## src/rtl/fetch_pkg.sv

```systemverilog
// Shared types and helpers for the instruction fetch stage.
//   INSTR_BYTES   : size of one instruction word in bytes
//   fetch_entry_t : prefetch buffer entry, an instruction word tagged with its PC
//   wrap_pc       : next sequential PC, wrapped into the instruction space
//   align_pc      : word-aligns an address and folds it into the instruction space
package fetch_pkg;

  localparam int unsigned INSTR_BYTES = 4;

  typedef struct packed {
    logic [31:0] pc;
    logic [31:0] data;
  } fetch_entry_t;

  function automatic logic [31:0] wrap_pc(input logic [31:0] addr, input logic [31:0] mem_bytes);
    return (addr + INSTR_BYTES) % mem_bytes;
  endfunction

  function automatic logic [31:0] align_pc(input logic [31:0] addr, input logic [31:0] mem_bytes);
    return {addr[31:2], 2'b00} % mem_bytes;
  endfunction

endpackage

```

## src/rtl/fetch_if.sv

```systemverilog
// Bundle of the fetch stage's bus signals.
//   memory side : memory_address1 (out of fetch), memory_data1 (into fetch)
//   execute side: redirect_valid, redirect_pc (into fetch)
//   decode side : instr_valid, instr_data, instr_pc, fetch_fault (out of fetch),
//                 instr_ready (into fetch)
// modport master is the fetch stage, modport slave is the surrounding system.
interface fetch_if;

  logic [31:0] memory_address1;
  logic [31:0] memory_data1;
  logic        redirect_valid;
  logic [31:0] redirect_pc;
  logic        instr_valid;
  logic [31:0] instr_data;
  logic [31:0] instr_pc;
  logic        instr_ready;
  logic        fetch_fault;

  modport master (
    output memory_address1, instr_valid, instr_data, instr_pc, fetch_fault,
    input  memory_data1, redirect_valid, redirect_pc, instr_ready
  );

  modport slave (
    input  memory_address1, instr_valid, instr_data, instr_pc, fetch_fault,
    output memory_data1, redirect_valid, redirect_pc, instr_ready
  );

endinterface

```

## src/rtl/fetch_fifo.sv

```systemverilog
// Show-ahead prefetch FIFO of fetch_entry_t.
//   clk, rst_n : clock, asynchronous active-low reset
//   push       : write push_entry at the tail (ignored when full unless popping)
//   pop        : retire the head entry (ignored when empty)
//   flush      : empty the FIFO; overrides push and pop
//   count      : number of valid entries (0..DEPTH)
//   head       : entry at the head, zero while empty
module fetch_fifo
  import fetch_pkg::*;
#(
  parameter int DEPTH = 4,
  localparam int PW = $clog2(DEPTH),
  localparam int CW = PW + 1
) (
  input  logic          clk,
  input  logic          rst_n,
  input  logic          push,
  input  fetch_entry_t  push_entry,
  input  logic          pop,
  input  logic          flush,
  output logic [CW-1:0] count,
  output fetch_entry_t  head
);

  fetch_entry_t  mem_reg [DEPTH];
  logic [PW-1:0] wr_ptr_reg, wr_ptr_next;
  logic [PW-1:0] rd_ptr_reg, rd_ptr_next;
  logic [CW-1:0] count_reg, count_next;
  logic          do_push, do_pop;

  assign do_pop  = pop && (count_reg != '0);
  // A full FIFO still takes a push when the head leaves in the same cycle.
  assign do_push = push && !flush && ((count_reg != CW'(DEPTH)) || do_pop);

  always_comb begin
    wr_ptr_next = wr_ptr_reg;
    rd_ptr_next = rd_ptr_reg;
    count_next  = count_reg;
    if (flush) begin
      wr_ptr_next = '0;
      rd_ptr_next = '0;
      count_next  = '0;
    end else begin
      if (do_push) wr_ptr_next = wr_ptr_reg + PW'(1);
      if (do_pop)  rd_ptr_next = rd_ptr_reg + PW'(1);
      count_next = count_reg + CW'(do_push) - CW'(do_pop);
    end
  end

  always_ff @(posedge clk or negedge rst_n) begin
    if (!rst_n) begin
      wr_ptr_reg <= '0;
      rd_ptr_reg <= '0;
      count_reg  <= '0;
    end else begin
      wr_ptr_reg <= wr_ptr_next;
      rd_ptr_reg <= rd_ptr_next;
      count_reg  <= count_next;
    end
  end

  // Storage needs no reset: the head is masked to zero while empty.
  always_ff @(posedge clk) begin
    if (do_push) mem_reg[wr_ptr_reg] <= push_entry;
  end

  assign count = count_reg;
  assign head  = (count_reg != '0) ? mem_reg[rd_ptr_reg] : '0;

endmodule

```

## src/rtl/instruction_fetch.sv

```systemverilog
// Instruction fetch stage: holds the PC, issues word addresses on memory
// port 1, tags each returned word with its PC, buffers it in a prefetch FIFO
// and hands instructions to decode over valid/ready. Execute can redirect
// the PC; a misaligned target raises a sticky fault that blocks fetching
// until the next aligned redirect.
//   clk   : clock, all state on the rising edge
//   reset : asynchronous active-low reset
//   bus   : fetch_if.master (memory port 1, redirect, decode handshake, fault)
module instruction_fetch
  import fetch_pkg::*;
#(
  parameter logic [31:0] RESET_PC   = 32'h0000_0000,
  parameter int          MEM_BYTES  = 64,
  parameter int          FIFO_DEPTH = 4
) (
  input  logic     clk,
  input  logic     reset,
  fetch_if.master  bus
);

  localparam int          CW       = $clog2(FIFO_DEPTH) + 1;
  localparam logic [31:0] MEM_SIZE = 32'(MEM_BYTES);

  logic [31:0]   pc_reg, pc_next;
  logic          inflight_reg, inflight_next;
  logic [31:0]   inflight_pc_reg, inflight_pc_next;
  logic          inflight_epoch_reg, inflight_epoch_next;
  logic          epoch_reg, epoch_next;
  logic          fault_reg, fault_next;

  logic [CW-1:0] fifo_count;
  fetch_entry_t  head_entry;
  fetch_entry_t  push_entry;
  logic          pop, push, issue;
  logic [CW:0]   occupancy;

  assign pop = bus.instr_valid && bus.instr_ready;

  // A response is kept only if it belongs to the current epoch and no flush
  // is happening in the same cycle.
  assign push       = inflight_reg && (inflight_epoch_reg == epoch_reg) && !bus.redirect_valid;
  assign push_entry = '{pc: inflight_pc_reg, data: bus.memory_data1};

  // Reserve a slot for the response already in flight so the FIFO can never
  // overflow, while still allowing one issue per cycle when decode drains.
  assign occupancy = (CW+1)'(fifo_count) + (CW+1)'(inflight_reg) - (CW+1)'(pop);
  assign issue     = !fault_reg && !bus.redirect_valid && (occupancy < (CW+1)'(FIFO_DEPTH));

  always_comb begin
    pc_next             = pc_reg;
    inflight_next       = issue;
    inflight_pc_next    = pc_reg;
    inflight_epoch_next = epoch_reg;
    epoch_next          = epoch_reg;
    fault_next          = fault_reg;
    if (bus.redirect_valid) begin
      epoch_next = ~epoch_reg;
      pc_next    = align_pc(bus.redirect_pc, MEM_SIZE);
      fault_next = (bus.redirect_pc[1:0] != 2'b00);
    end else if (issue) begin
      pc_next = wrap_pc(pc_reg, MEM_SIZE);
    end
  end

  always_ff @(posedge clk or negedge reset) begin
    if (!reset) begin
      pc_reg             <= RESET_PC;
      inflight_reg       <= 1'b0;
      inflight_pc_reg    <= '0;
      inflight_epoch_reg <= 1'b0;
      epoch_reg          <= 1'b0;
      fault_reg          <= 1'b0;
    end else begin
      pc_reg             <= pc_next;
      inflight_reg       <= inflight_next;
      inflight_pc_reg    <= inflight_pc_next;
      inflight_epoch_reg <= inflight_epoch_next;
      epoch_reg          <= epoch_next;
      fault_reg          <= fault_next;
    end
  end

  fetch_fifo #(.DEPTH(FIFO_DEPTH)) u_fifo (
    .clk        (clk),
    .rst_n      (reset),
    .push       (push),
    .push_entry (push_entry),
    .pop        (pop),
    .flush      (bus.redirect_valid),
    .count      (fifo_count),
    .head       (head_entry)
  );

  assign bus.memory_address1 = pc_reg;
  assign bus.instr_valid     = (fifo_count != '0);
  assign bus.instr_data      = head_entry.data;
  assign bus.instr_pc        = head_entry.pc;
  assign bus.fetch_fault     = fault_reg;

endmodule

```

## src/flat_wrapper.sv

```systemverilog
// flat-port wrapper written by rule: the top's interface ports become plain ports
module instruction_fetch_flat import fetch_pkg::*;
#(
  parameter logic [31:0] RESET_PC   = 32'h0000_0000,
  parameter int          MEM_BYTES  = 64,
  parameter int          FIFO_DEPTH = 4
)
  (clk, reset, bus_memory_address1, bus_instr_valid, bus_instr_data, bus_instr_pc, bus_fetch_fault, bus_memory_data1, bus_redirect_valid, bus_redirect_pc, bus_instr_ready);
  fetch_if bus_i ();
  input  logic clk;
  input  logic reset;
  output wire logic [$bits(bus_i.memory_address1)-1:0] bus_memory_address1;
  output wire logic [$bits(bus_i.instr_valid)-1:0] bus_instr_valid;
  output wire logic [$bits(bus_i.instr_data)-1:0] bus_instr_data;
  output wire logic [$bits(bus_i.instr_pc)-1:0] bus_instr_pc;
  output wire logic [$bits(bus_i.fetch_fault)-1:0] bus_fetch_fault;
  input wire logic [$bits(bus_i.memory_data1)-1:0] bus_memory_data1;
  input wire logic [$bits(bus_i.redirect_valid)-1:0] bus_redirect_valid;
  input wire logic [$bits(bus_i.redirect_pc)-1:0] bus_redirect_pc;
  input wire logic [$bits(bus_i.instr_ready)-1:0] bus_instr_ready;
  assign bus_memory_address1 = bus_i.memory_address1;
  assign bus_instr_valid = bus_i.instr_valid;
  assign bus_instr_data = bus_i.instr_data;
  assign bus_instr_pc = bus_i.instr_pc;
  assign bus_fetch_fault = bus_i.fetch_fault;
  assign bus_i.memory_data1 = bus_memory_data1;
  assign bus_i.redirect_valid = bus_redirect_valid;
  assign bus_i.redirect_pc = bus_redirect_pc;
  assign bus_i.instr_ready = bus_instr_ready;
  instruction_fetch #(.RESET_PC(RESET_PC), .MEM_BYTES(MEM_BYTES), .FIFO_DEPTH(FIFO_DEPTH)) u_core (.clk(clk), .reset(reset), .bus(bus_i));
endmodule
```

## config.mk

```make
export PLATFORM = asap7
export DESIGN_NAME = instruction_fetch_flat
export DESIGN_NICKNAME = d
export VERILOG_FILES = /design/src/rtl/fetch_pkg.sv /design/src/rtl/fetch_if.sv /design/src/rtl/fetch_fifo.sv /design/src/rtl/instruction_fetch.sv /design/src/flat_wrapper.sv
export SDC_FILE = /design/constraint.sdc
export NUM_CORES = 1
export LEC_CHECK = 0
export ABC_AREA = 1
export BUFFER_PORTS_ARGS = -buffer_cell BUFx4_ASAP7_75t_R
export CORE_MARGIN = 1
export CORE_UTILIZATION = 57
export CORNER = TC
export DETAILED_ROUTE_END_ITERATION = 12
export PLACE_DENSITY = 0.82
export RECOVER_POWER = 50
export SLEW_MARGIN = 20
export SYNTH_ARGS = -nofsm -noshare
export SYNTH_HDL_FRONTEND = slang
export SYNTH_SLANG_ARGS = --single-unit
```

## constraint.sdc

```tcl
# times in ps, capacitances in fF
create_clock -name clk -period 399 [get_ports clk]
set_clock_uncertainty 15 [all_clocks]
set_input_delay 79.8 -clock clk [delete_from_list [all_inputs] [get_ports clk]]
set_output_delay 79.8 -clock clk [all_outputs]
set_load 10 [all_outputs]
```

==> out/metrics.yaml, run 1 <==
worst_hold_path:
  hold_class: "input port to register"
  hp-start: "bus_memory_data1[30]"
die:
  die_w_um: 16.2
  coreArea_um2: 199
  die_area_um2: 262
  die_y_um: 16.2
  rows: 52
  start_util_pct: 57.7
  ios: 166
yosys:
  synth-seq-area-share_pct: 42.9
  synth_top_area_share_pct: 36.6
  synth-async-reset-ratio_pct: 11.7
  yosys-top-cells-area: "DFFHQNx1 (37%), AO21x1 (13%), NOR2x1 (12%)"
  synth_warnings: 1
  syn_inst: 854
  yosysUniqueCellTypes: 30
  yosys-top-cells-count: "AO21x1 (173), NOR2x1 (159), DFFHQNx1 (144), AO21x2 (123), BUFx2 (83)"
  ys_ff_latch: 163
  synth_top_flop_cell: "DFFHQNx1"
  yosys.area.top_type: "DFFHQNx1"
  synth.most_common_cell: "AO21x1"
  syn_area_per_cell_um2: 0.134
  syn_area_um2: 115
cts:
  cts_tree: "done"
  clk_pin_slew_worst_paths_ps: 17
  clockBufferDepth: 2
  clockRootBuffer: "BUFx4"
  cts_sinks: 163
  numCtsBuffers: 17
  cts_htree_levels: 4
  clk_latency_ps: 85
critical_path:
  cp_max_fo: 72
  worst_ep_arrival_time_ps: 468
  crit_path_start: "u_core.u_fifo.count[2]"
  critPathRequiredTime_ps: 461
  worstSetupStartpointType: "register"
  worst-setup-path-type: "register to register"
  r2r_start: "u_core.u_fifo.count[2]"
  setup.worst_path.end_class: "register"
global_routing:
  grtUsageTotal_pct: 9.69
  gr-total-overflow: 0
  m2_usage_pct: 22.2
  grt_max_degree: 73
  busiest_layer: "M2"
  use_m3_pct: 19.0
  use_m4_pct: 3.32
  first_global_vias: 7077
  grt_pass1_wl_um: 3320
detailed_routing:
  drt_iter0_drc: 167
  viasPerCell: 6.88
  drcViolationCount: 0
  vias: 7294
  routed_wl_um: 2110
  drtPass1Iterations: 4
  ant_nets: 0
  routedWlPerCell_um: 1.99
placed_design:
  placedCellCount: 1013
  port_buffers: 83
  gp_congestion: 0.534
  dpl.hpwl_um: 1200
timing:
  slew_violations: 0
  hold_viol_final: 0
  final-setup-viol-count: 11
  finalCritPeriodShare_pct: 102
  maxSlewHeadroom_pct: 30.9
  period_needed_ps: 407
  setup-tns-final_ps: -48.1
  rsz0062_at_grt: "true"
  max_freq_mhz: 2460
  tightest_slew_ps: 221
  setup_slack_ps: -7.58
finish:
  final_cells: 1060
  drive_above_1_share_pct: 30.6
  diodes: 0
  area_delta_synth_final_pct: 13.0
  fin_nets: 1013
  largest_reg_flops: 144
flow_run:
  drv_cap: 0
power:
  ir_drop_mv: 6.62
  power_leakage_nw: 121
  powerDensity_nw_per_um2: 19200
run_status:
  status: "finished, violations left"
  violations: "negative setup slack"
[stage by stage]
step                      power (W)  cell area (um2)  setup WS (ps)  hold WS (ps)  util [%]
after floorplan             0.00166              118           23.1          43.6         -
after global placement      0.00187              120           48.6          43.5      60.2
after detailed placement    0.00188              120           45.6          45.3      60.2
after CTS                   0.00244              128         0.0813          9.76      64.6
after global routing        0.00256              130          -9.95          7.44      65.2
final                       0.00249              130          -7.58          9.67      65.2
[layer usage]
metal  wire (um)  vias to the layer above  share of wire (%)
M1             -                     2893                  -
M2           820                     3874                 39
M3           984                      434                 47
M4           218                       93                 10
M5            86                        0                4.1
M6             0                        0                  0
M7             0                        -                  0
[repair_timing]
action | 4_1_cts | 5_1_grt
hold endpoints to repair | 19 | 0
endpoints found under the setup margin | 36 | 36
gates cloned | 2 | 4
resized for setup | 64 | 45
pin swaps | 1 | 15
hold buffers | 3 | 0
setup buffers | 7 | 0
[cells in the final DEF (no fill, tap or decap), types with 2 or more instances in the layout]
cell type / n
AO21x1: 173
NOR2x1: 159
DFFHQNx1: 144
AO21x2: 123
TIELOx1: 56
BUFx4: 46
BUFx6f: 42
AOI21x1: 38
INVx1: 20
BUFx10: 20
DFFASRHQNx1: 19
TIEHIx1: 19
NAND2x1: 15
AND2x2: 9
BUFx3: 9
AND3x1: 8
BUFx2: 8
OAI21x1: 5
BUFx12f: 5
XOR2x2: 4
BUFx24: 4
INVx2: 3
NAND3x1: 3
OA21x2: 3
INVx3: 3
INVx6: 2
OR3x1: 2
BUFx4f: 2
INVx5: 2
[power by group]
group / leakage (nW) / total [W] / internal [W] / switching, W
sequential: 34.3 / 0.000722 / 0.000652 / 0.0000693
clock: 9.42 / 0.000501 / 0.000312 / 0.000189
combinational: 77.1 / 0.00127 / 0.000543 / 0.000727
total: 121 / 0.00249 / 0.00151 / 0.000985
[worst paths after layout]
check / to / slack [ps] / depth (start not counted)
min: u_core.u_fifo.mem_reg[1][30] / 10 / 2
max reg2reg: u_core.u_fifo.mem_reg[2][16] / -8 / 7
max: u_core.u_fifo.mem_reg[2][16] / -8 / 7
max in group asynchronous: u_core.u_fifo.count[1] / 284 / 4
min in group asynchronous: u_core.inflight_pc_reg[4] / 18 / 3
min reg2reg: u_core.inflight_pc_reg[4] / 42 / 1
[cell type report]
| class | count | area [um2] |
|---|---|---|
| Clock inverter | 6 | 0.539 |
| Fill cell | 1033 | 69.0 |
| Clock buffer | 25 | 5.76 |
| Multi-Input combinational cell | 549 | 52.3 |
| Sequential cell | 163 | 49.2 |
| Timing Repair Buffer | 113 | 14.2 |
| Inverter | 25 | 1.25 |
| Tie cell | 75 | 3.28 |
| Tap cell | 104 | 3.03 |
[logic make-up after synthesis]
logic type | Yosys count | synth area share [%]
compound gates | 343 | 29.0
other cells | 2 | 0.0763
simple gates | 200 | 15.8
buf+inv | 140 | 11.4
fa+ha+maj | 1 | 0.178
flops | 163 | 42.9
xor+xnor | 5 | 0.699
[critical path: stages, from the launching register on]
cell and delay, ps:
DFFASRHQNx1 72, BUFx2 33, INVx1 25, NAND3x1 45
AND3x1 34, BUFx5 54, NOR2x1 31, AO21x2 32
Note: power is estimated with default switching activity, not from simulation.
==> run 2: changes to the inputs <==
Settings changed: CELL_PAD_IN_SITES_DETAIL_PLACEMENT set to 0, CELL_PAD_IN_SITES_GLOBAL_PLACEMENT set to 1, CORE_UTILIZATION 57 to 45, PLACE_DENSITY 0.82 to not set, PLACE_DENSITY_LB_ADDON set to 0.1.
==> run 2 against run 1 <==
  * The run still ends with negative setup slack unresolved
  * Global-route usage decreased by 0.96 points
  * Sequential power is essentially flat
  * Routed wire length rose by 12%
  * Hold slack improved by 2.3 ps
  * Non-clock buffer count is 3 higher
  * Flip-flop and latch count is the same
  * Sequential share of layout area is 0.32 points lower
  * Critical path depth down 1
  * Worst setup slack better by 0.86 ps
  * Clock power is essentially flat
  * Via count grew 2.0%
  * Critical path type is now register to output port
==> out/metrics.yaml, run 2 (synthesized netlist as in run 1, its figures left out) <==
cts:
  clk_pin_slew_worst_paths_ps: 18  # was 17 ps
  numCtsBuffers: 17  # unchanged
  cts_htree_levels: 4  # unchanged
  clk_latency_ps: 84  # was 85 ps
  clockRootBuffer: "BUFx4"  # unchanged
  clockBufferDepth: 2  # unchanged
  cts_tree: "done"  # unchanged
  cts_sinks: 163  # unchanged
timing:
  period_needed_ps: 406  # was 407 ps
  rsz0062_at_grt: "true"  # unchanged
  slew_violations: 0  # unchanged
  tightest_slew_ps: 191  # was 221 ps
  maxSlewHeadroom_pct: 40.2  # was 30.9%
  hold_viol_final: 0  # unchanged
  finalCritPeriodShare_pct: 102  # about the same
  final-setup-viol-count: 36  # was 11
  setup_slack_ps: -6.72  # was -7.58 ps
  max_freq_mhz: 2460  # about the same
critical_path:
  r2r_slack_ps: 10  # was -8 ps
  cp_slowest_cell: "DFFASRHQNx1"  # unchanged
  worstSetupStartpointType: "register"  # unchanged
  r2r_end: "u_core.u_fifo.mem_reg[2][26]"  # was u_core.u_fifo.mem_reg[2][16]
  worstPathCellList: "BUFx6f > BUFx12f > AO21x1 > AO21x1 > AOI21x1 > BUFx6f"  # was BUFx2 > INVx1 > NAND3x1 > AND3x1 > BUFx5 > NOR2x1 > AO21x2
  cp_max_fo: 15  # was 72
  r2r_start: "u_core.u_fifo.count[0]"  # was u_core.u_fifo.count[2]
  worst_ep_arrival_time_ps: 311  # was 468 ps
  reg2reg_depth: 7  # unchanged
  setup.worst_path.end_class: "output port"  # was register
  max_stage_delay_ps: 76  # was 72 ps
  critPathRequiredTime_ps: 304  # was 461 ps
  worst-setup-path-type: "register to output port"  # was register to register
global_routing:
  grtUsageTotal_pct: 8.73  # was 9.69%
  grt_max_degree: 73  # unchanged
  gr-total-overflow: 0  # unchanged
  grt_pass1_wl_um: 3610  # was 3320 um
  first_global_vias: 7362  # was 7,077
worst_hold_path:
  hold_class: "input port to register"  # unchanged
  whs_endpoint: "u_core.u_fifo.mem_reg[1][31]"  # was u_core.u_fifo.mem_reg[1][30]
  worstHoldPathCells: 2  # unchanged
  hp-start: "bus_memory_data1[31]"  # was bus_memory_data1[30]
placed_design:
  placedInstanceArea_um2: 120  # about the same
  port_buffers: 83  # unchanged
  post-place-ws_ps: 34.4  # was 45.6 ps
  gp_congestion: 0.522  # was 0.534
  dpl.hpwl_um: 1340  # was 1200 um
run_status:
  violations: "negative setup slack"  # unchanged
  status: "finished, violations left"  # unchanged
detailed_routing:
  drtPass1Iterations: 4  # unchanged
  viasPerCell: 6.92  # was 6.88
  vias: 7441  # was 7,294
  drt_iter0_drc: 147  # was 167
  m2_length_um: 933  # was 820 um
  dr_wl_m3_um: 1160  # was 984 um
  routed.top_layer: "M5"  # unchanged
  dr_wl_m4_um: 182  # was 218 um
  drcViolationCount: 0  # unchanged
  routed_wl_um: 2360  # was 2110 um
  routedWlPerCell_um: 2.20  # was 1.99 um
  ant_nets: 0  # unchanged
power:
  power_leakage_nw: 123  # was 121 nW
  powerDensity_nw_per_um2: 19200  # about the same
  ir_drop_mv: 6.41  # was 6.62 mV
finish:
  diodes: 0  # unchanged
  fin_nets: 1016  # was 1,013
  mostFrequentLayoutCells: "AO21x1 (173), NOR2x1 (159), DFFHQNx1 (144)"  # unchanged
  postLayoutCellArea_um2: 131  # was 130 um2
  largest_reg_flops: 144  # unchanged
  drive_above_1_share_pct: 31.0  # was 30.6%
  utilization_pct: 52.4  # was 65.2%
  area_delta_synth_final_pct: 14.0  # was 13.0%
  fillCellCount: 1284  # was 1,033
  layout_commonest_cell: "AO21x1"  # unchanged
die:
  rows: 58  # was 52
  coreArea_um2: 249  # was 199 um2
  ios: 166  # unchanged
  die_w_um: 18.0  # was 16.2 um
  die_area_um2: 323  # was 262 um2
  die_y_um: 18.0  # was 16.2 um
  start_util_pct: 46.0  # was 57.7%
flow_run:
  drv_cap: 0  # unchanged
-- run 2: changes by cell type in the layout (fill, tap and decap cells not counted) --
cell     before  now
BUFx6f       42   43
INVx1        20   19
BUFx4        46   48
BUFx5         1    0
BUFx4f        2    4
INVx4         1    2
BUFx2         8    7
BUFx12f       5    9
INVx5         2    4
BUFx3         9    8
INVx6         2    0
BUFx10       20   17
-- run 2: per-stage QoR --
step	hold slack [ps]	std cells	total power (W)	setup TNS, ps
final	12.0	1075	0.00251	-142
after global routing	6.38	1075	0.00258	-509
after CTS	8.77	1072	0.00252	-156
after detailed placement	43.0	1025	0.00189	0
after global placement	43.7	1025	0.00188	0
after floorplan	43.6	927	0.00166	0
-- run 2: layer usage --
metal  global-route usage (%)  vias up
M7                          0        -
M6                          0        0
M5                       2.81        0
M4                       2.38      100
M3                       18.5      401
M2                       18.8     4041
M1                          -     2899
-- run 2: timing repair --
action                     CTS  global route
cloned                       6             2
setup endpoints to repair   36            36
gates resized for setup    108             8
setup buffers                8             1
hold endpoints to repair    19             0
hold buffers                 2             0
pin swaps                   16             7
-- run 2: layout make-up --
type	count	area [um2]	area share, %
multi-input cells	549	52.3	40.0
clock buffers	25	5.67	4.34
flip-flops and latches	163	49.2	37.6
tie cells	75	3.28	2.51
well taps	116	3.38	2.59
repair buffers	116	15.1	11.5
inverters	25	1.25	0.959
clock inverters	6	0.554	0.424
-- run 2: worst max-delay path by stage --
stage / slack (ps) / from / end
2_1_floorplan: 23 / u_core.u_fifo.count[1] / bus_instr_data[10]
4_1_cts: -10 / u_core.u_fifo.rd_ptr_reg[0] / bus_instr_pc[2]
5_1_grt: -18 / u_core.u_fifo.rd_ptr_reg[0] / bus_instr_pc[2]
6_report: -7 / u_core.u_fifo.rd_ptr_reg[0] / bus_instr_data[3]
3_5_place_dp: 34 / u_core.u_fifo.count[1] / bus_instr_pc[2]
3_3_place_gp: 38 / u_core.u_fifo.count[1] / bus_instr_pc[2]
-- run 2: critical path: cells and delay by family (launching register included) --
kind / cells / cell delay, ps
compound gates: 3 / 62
buf+inv: 3 / 82
flops: 1 / 76
-- run 2: where the power goes --
part,switching (W),internal [W],total (W)
Sequential,0.0000697,0.000652,0.000722
Clock,0.000192,0.000307,0.000498
Combinational,0.000734,0.000558,0.00129
Total,0.000996,0.00152,0.00251
==> run 3: changes to the inputs <==
Settings changed: ABC_AREA 1 to not set, CORE_UTILIZATION 45 to 40.
Clock period 399 ps to 360 ps, I/O delays scaled along.
==> run 3 against run 2 <==
  * Via count increased by 13%
  * Critical path type unchanged
  * Critical endpoint is now bus_instr_data[20]
  * Worst setup slack got worse by 37 ps
  * Cell area increased by 6.3%
  * Non-clock buffer count increased by 16
  * The run still ends with negative setup slack unresolved
  * Highest routed layer unchanged
  * Clock power increased by 11%
  * Combinational power increased by 5%
  * Hold slack got worse by 8.3 ps
==> out/metrics.yaml, run 3 <==
timing:
  slew_violations: 0  # unchanged
  max_freq_mhz: 2480
  period_needed_ps: 404
  hold_viol_final: 0  # unchanged
  final-setup-viol-count: 182  # was 36
  finalCritPeriodShare_pct: 112
  whs_ps: 3.71  # was 12.0 ps
  setup_slack_ps: -43.9  # was -6.72 ps
  maxSlewHeadroom_pct: 44.2  # was 40.2%
  tightest_slew_ps: 179  # was 191 ps
  rsz0062_at_grt: "true"  # unchanged
cts:
  clk_latency_ps: 86  # was 84 ps
  cts_tree: "done"  # unchanged
  cts_sinks: 163  # unchanged
  numCtsBuffers: 17  # unchanged
  clk_pin_slew_worst_paths_ps: 17  # was 18 ps
  clockRootBuffer: "BUFx4"  # unchanged
  clockBufferDepth: 2  # unchanged
  cts_htree_levels: 4  # unchanged
global_routing:
  grtUsageTotal_pct: 9.07  # was 8.73%
  grt_pass1_wl_um: 4140  # was 3610 um
  gr-total-overflow: 0  # unchanged
  grt_max_degree: 90  # was 73
  first_global_vias: 7770  # was 7,362
finish:
  fillCellCount: 1581  # was 1,284
  diodes: 0  # unchanged
  drive_above_1_share_pct: 36.0  # was 31.0%
  fin_nets: 1141  # was 1,016
  area_delta_synth_final_pct: 16.4  # was 14.0%
  layout_commonest_cell: "INVx1"  # was AO21x1
  mostFrequentLayoutCells: "INVx1 (152), AND3x1 (145), DFFHQNx1 (144)"  # was AO21x1 (173), NOR2x1 (159), DFFHQNx1 (144)
  final_cells: 1211  # was 1,075
  largest_reg_flops: 144  # unchanged
  utilization_pct: 47.4  # was 52.4%
critical_path:
  worstSetupStartpointType: "register"  # unchanged
  setup.worst_path.end_class: "output port"  # unchanged
  cp_max_fo: 6  # was 15
  critPathRequiredTime_ps: 273  # was 304 ps
  worst_ep_arrival_time_ps: 317  # was 311 ps
  worst-setup-path-type: "register to output port"  # unchanged
yosys:
  synth.most_common_cell: "INVx1"  # was AO21x1
  yosys-top-cells-area: "DFFHQNx1 (35%), AND3x1 (11%), AO21x2 (7.7%)"  # was DFFHQNx1 (37%), AO21x1 (13%), NOR2x1 (12%)
  yosys-top-cells-count: "INVx1 (152), AND3x1 (145), DFFHQNx1 (144), BUFx2 (102), AO21x2 (90)"  # was AO21x1 (173), NOR2x1 (159), DFFHQNx1 (144), AO21x2 (123), BUFx2 (83)
  synth_warnings: 1  # unchanged
  syn_inst: 979  # was 854
  syn_area_per_cell_um2: 0.122  # was 0.134 um2
  synth_top_area_share_pct: 35.2  # was 36.6%
  synth-async-reset-ratio_pct: 11.7  # unchanged
  yosys.area.top_type: "DFFHQNx1"  # unchanged
  ys_ff_latch: 163  # unchanged
  synth_top_flop_cell: "DFFHQNx1"  # unchanged
  synth-seq-area-share_pct: 41.2  # was 42.9%
  yosysUniqueCellTypes: 34  # was 30
  syn_area_um2: 119  # was 115 um2
detailed_routing:
  routedWlPerCell_um: 2.30  # was 2.20 um
  routed_wl_um: 2780  # was 2360 um
  drtPass1Iterations: 4  # unchanged
  ant_nets: 0  # unchanged
  viasPerCell: 6.92  # about the same
  drcViolationCount: 0  # unchanged
  vias: 8381  # was 7,441
  drt_iter0_drc: 178  # was 147
die:
  rows: 63  # was 58
  die_area_um2: 372  # was 323 um2
  die_w_um: 19.3  # was 18.0 um
  coreArea_um2: 293  # was 249 um2
  die_y_um: 19.3  # was 18.0 um
  ios: 166  # unchanged
  start_util_pct: 40.7  # was 46.0%
placed_design:
  gp_congestion: 0.518  # was 0.522
  dpl.hpwl_um: 1570  # was 1340 um
  placedCellCount: 1161  # was 1,025
  port_buffers: 83  # unchanged
power:
  powerDensity_nw_per_um2: 19100  # was 19,200 nW/um2
  power_leakage_nw: 142  # was 123 nW
  ir_drop_mv: 4.97  # was 6.41 mV
worst_hold_path:
  hold_class: "input port to register"  # unchanged
run_status:
  status: "finished, violations left"  # unchanged
  violations: "negative setup slack"  # unchanged
flow_run:
  drv_cap: 0  # unchanged
run 3: cell type report:
class                   instances  area [um2]  area share, %
well taps                     126        3.67           2.64
flip-flops and latches        163        49.2           35.4
clock buffers                  24        5.32           3.83
repair buffers                132        17.1           12.3
clock inverters                 8        1.25          0.902
inverters                     152        6.65           4.78
tie cells                      75        3.28           2.36
multi-input cells             531        52.5           37.8
run 3: critical path: stages (launching register included):
cell and delay, ps:
DFFASRHQNx1 60, BUFx6f 30, BUFx12f 24, BUFx10 27
OA211x2 31, OA21x2 27, BUFx6f 24
run 3: metal layers:
| layer | wire (um) | vias to the layer above | track usage (%) |
|---|---|---|---|
| M1 | - | 3291 | - |
| M2 | 1190 | 4597 | 21.7 |
| M3 | 1300 | 390 | 17.5 |
| M4 | 197 | 103 | 2.83 |
| M5 | 92 | 0 | 2.38 |
| M6 | 0 | 0 | 0 |
| M7 | 0 | - | 0 |
run 3: path summary, 6_finish.rpt:
check                      slack, ps                         start                             to  depth (start not counted)
setup / recovery                 -44   u_core.u_fifo.rd_ptr_reg[0]             bus_instr_data[20]                          6
hold / removal                     4            bus_redirect_pc[5]  u_core.bus.memory_address1[5]                          3
setup reg to reg                 -35        u_core.u_fifo.count[2]    u_core.u_fifo.mem_reg[0][8]                          7
hold reg to reg                   38  u_core.u_fifo.mem_reg[1][36]   u_core.u_fifo.mem_reg[1][36]                          1
max in group asynchronous        282                         reset    u_core.u_fifo.wr_ptr_reg[0]                          3
min in group asynchronous         14                         reset         u_core.u_fifo.count[0]                          3
run 3: metrics by stage:
| step | worst slack [ps] | setup TNS [ps] | total power (W) | cell area, um2 |
|---|---|---|---|---|
| finish | -43.9 | -4610 | 0.00265 | 139 |
| CTS | -42.4 | -1371 | 0.00266 | 138 |
| detailed placement | 20.2 | 0 | 0.00195 | 128 |
| floorplan | -13.8 | -13.8 | 0.00173 | 123 |
| global placement | 21.6 | 0 | 0.00196 | 128 |
| global route | -56.5 | -6822 | 0.00273 | 139 |
run 3: cells by family (layout without fill, tap and decap cells):
family	after synthesis	count (layout)	synth area share (%)
buffers and inverters	283	316	14.8
AOI/OAI and AO/OA	267	267	23.7
xor gates and xnor gates	5	5	0.684
DFF	163	163	41.2
and+or+nand+nor	258	258	19.4
other	2	75	0.0733
adders and majority gates	1	1	0.171
run 3: report_power, final:
part,internal (W),total (W),switching [W]
clock,0.000324,0.000552,0.000228
combinational,0.000604,0.00135,0.000749
sequential,0.000687,0.000744,0.0000574
total,0.00161,0.00265,0.00103
run 3: timing repair:
action	in CTS	in global routing
endpoints found under the setup margin	37	86
hold endpoints to repair	19	2
cloned	7	2
hold buffers	2	2
gates resized for setup	85	5
pin swaps	3	2
setup buffers	5	0
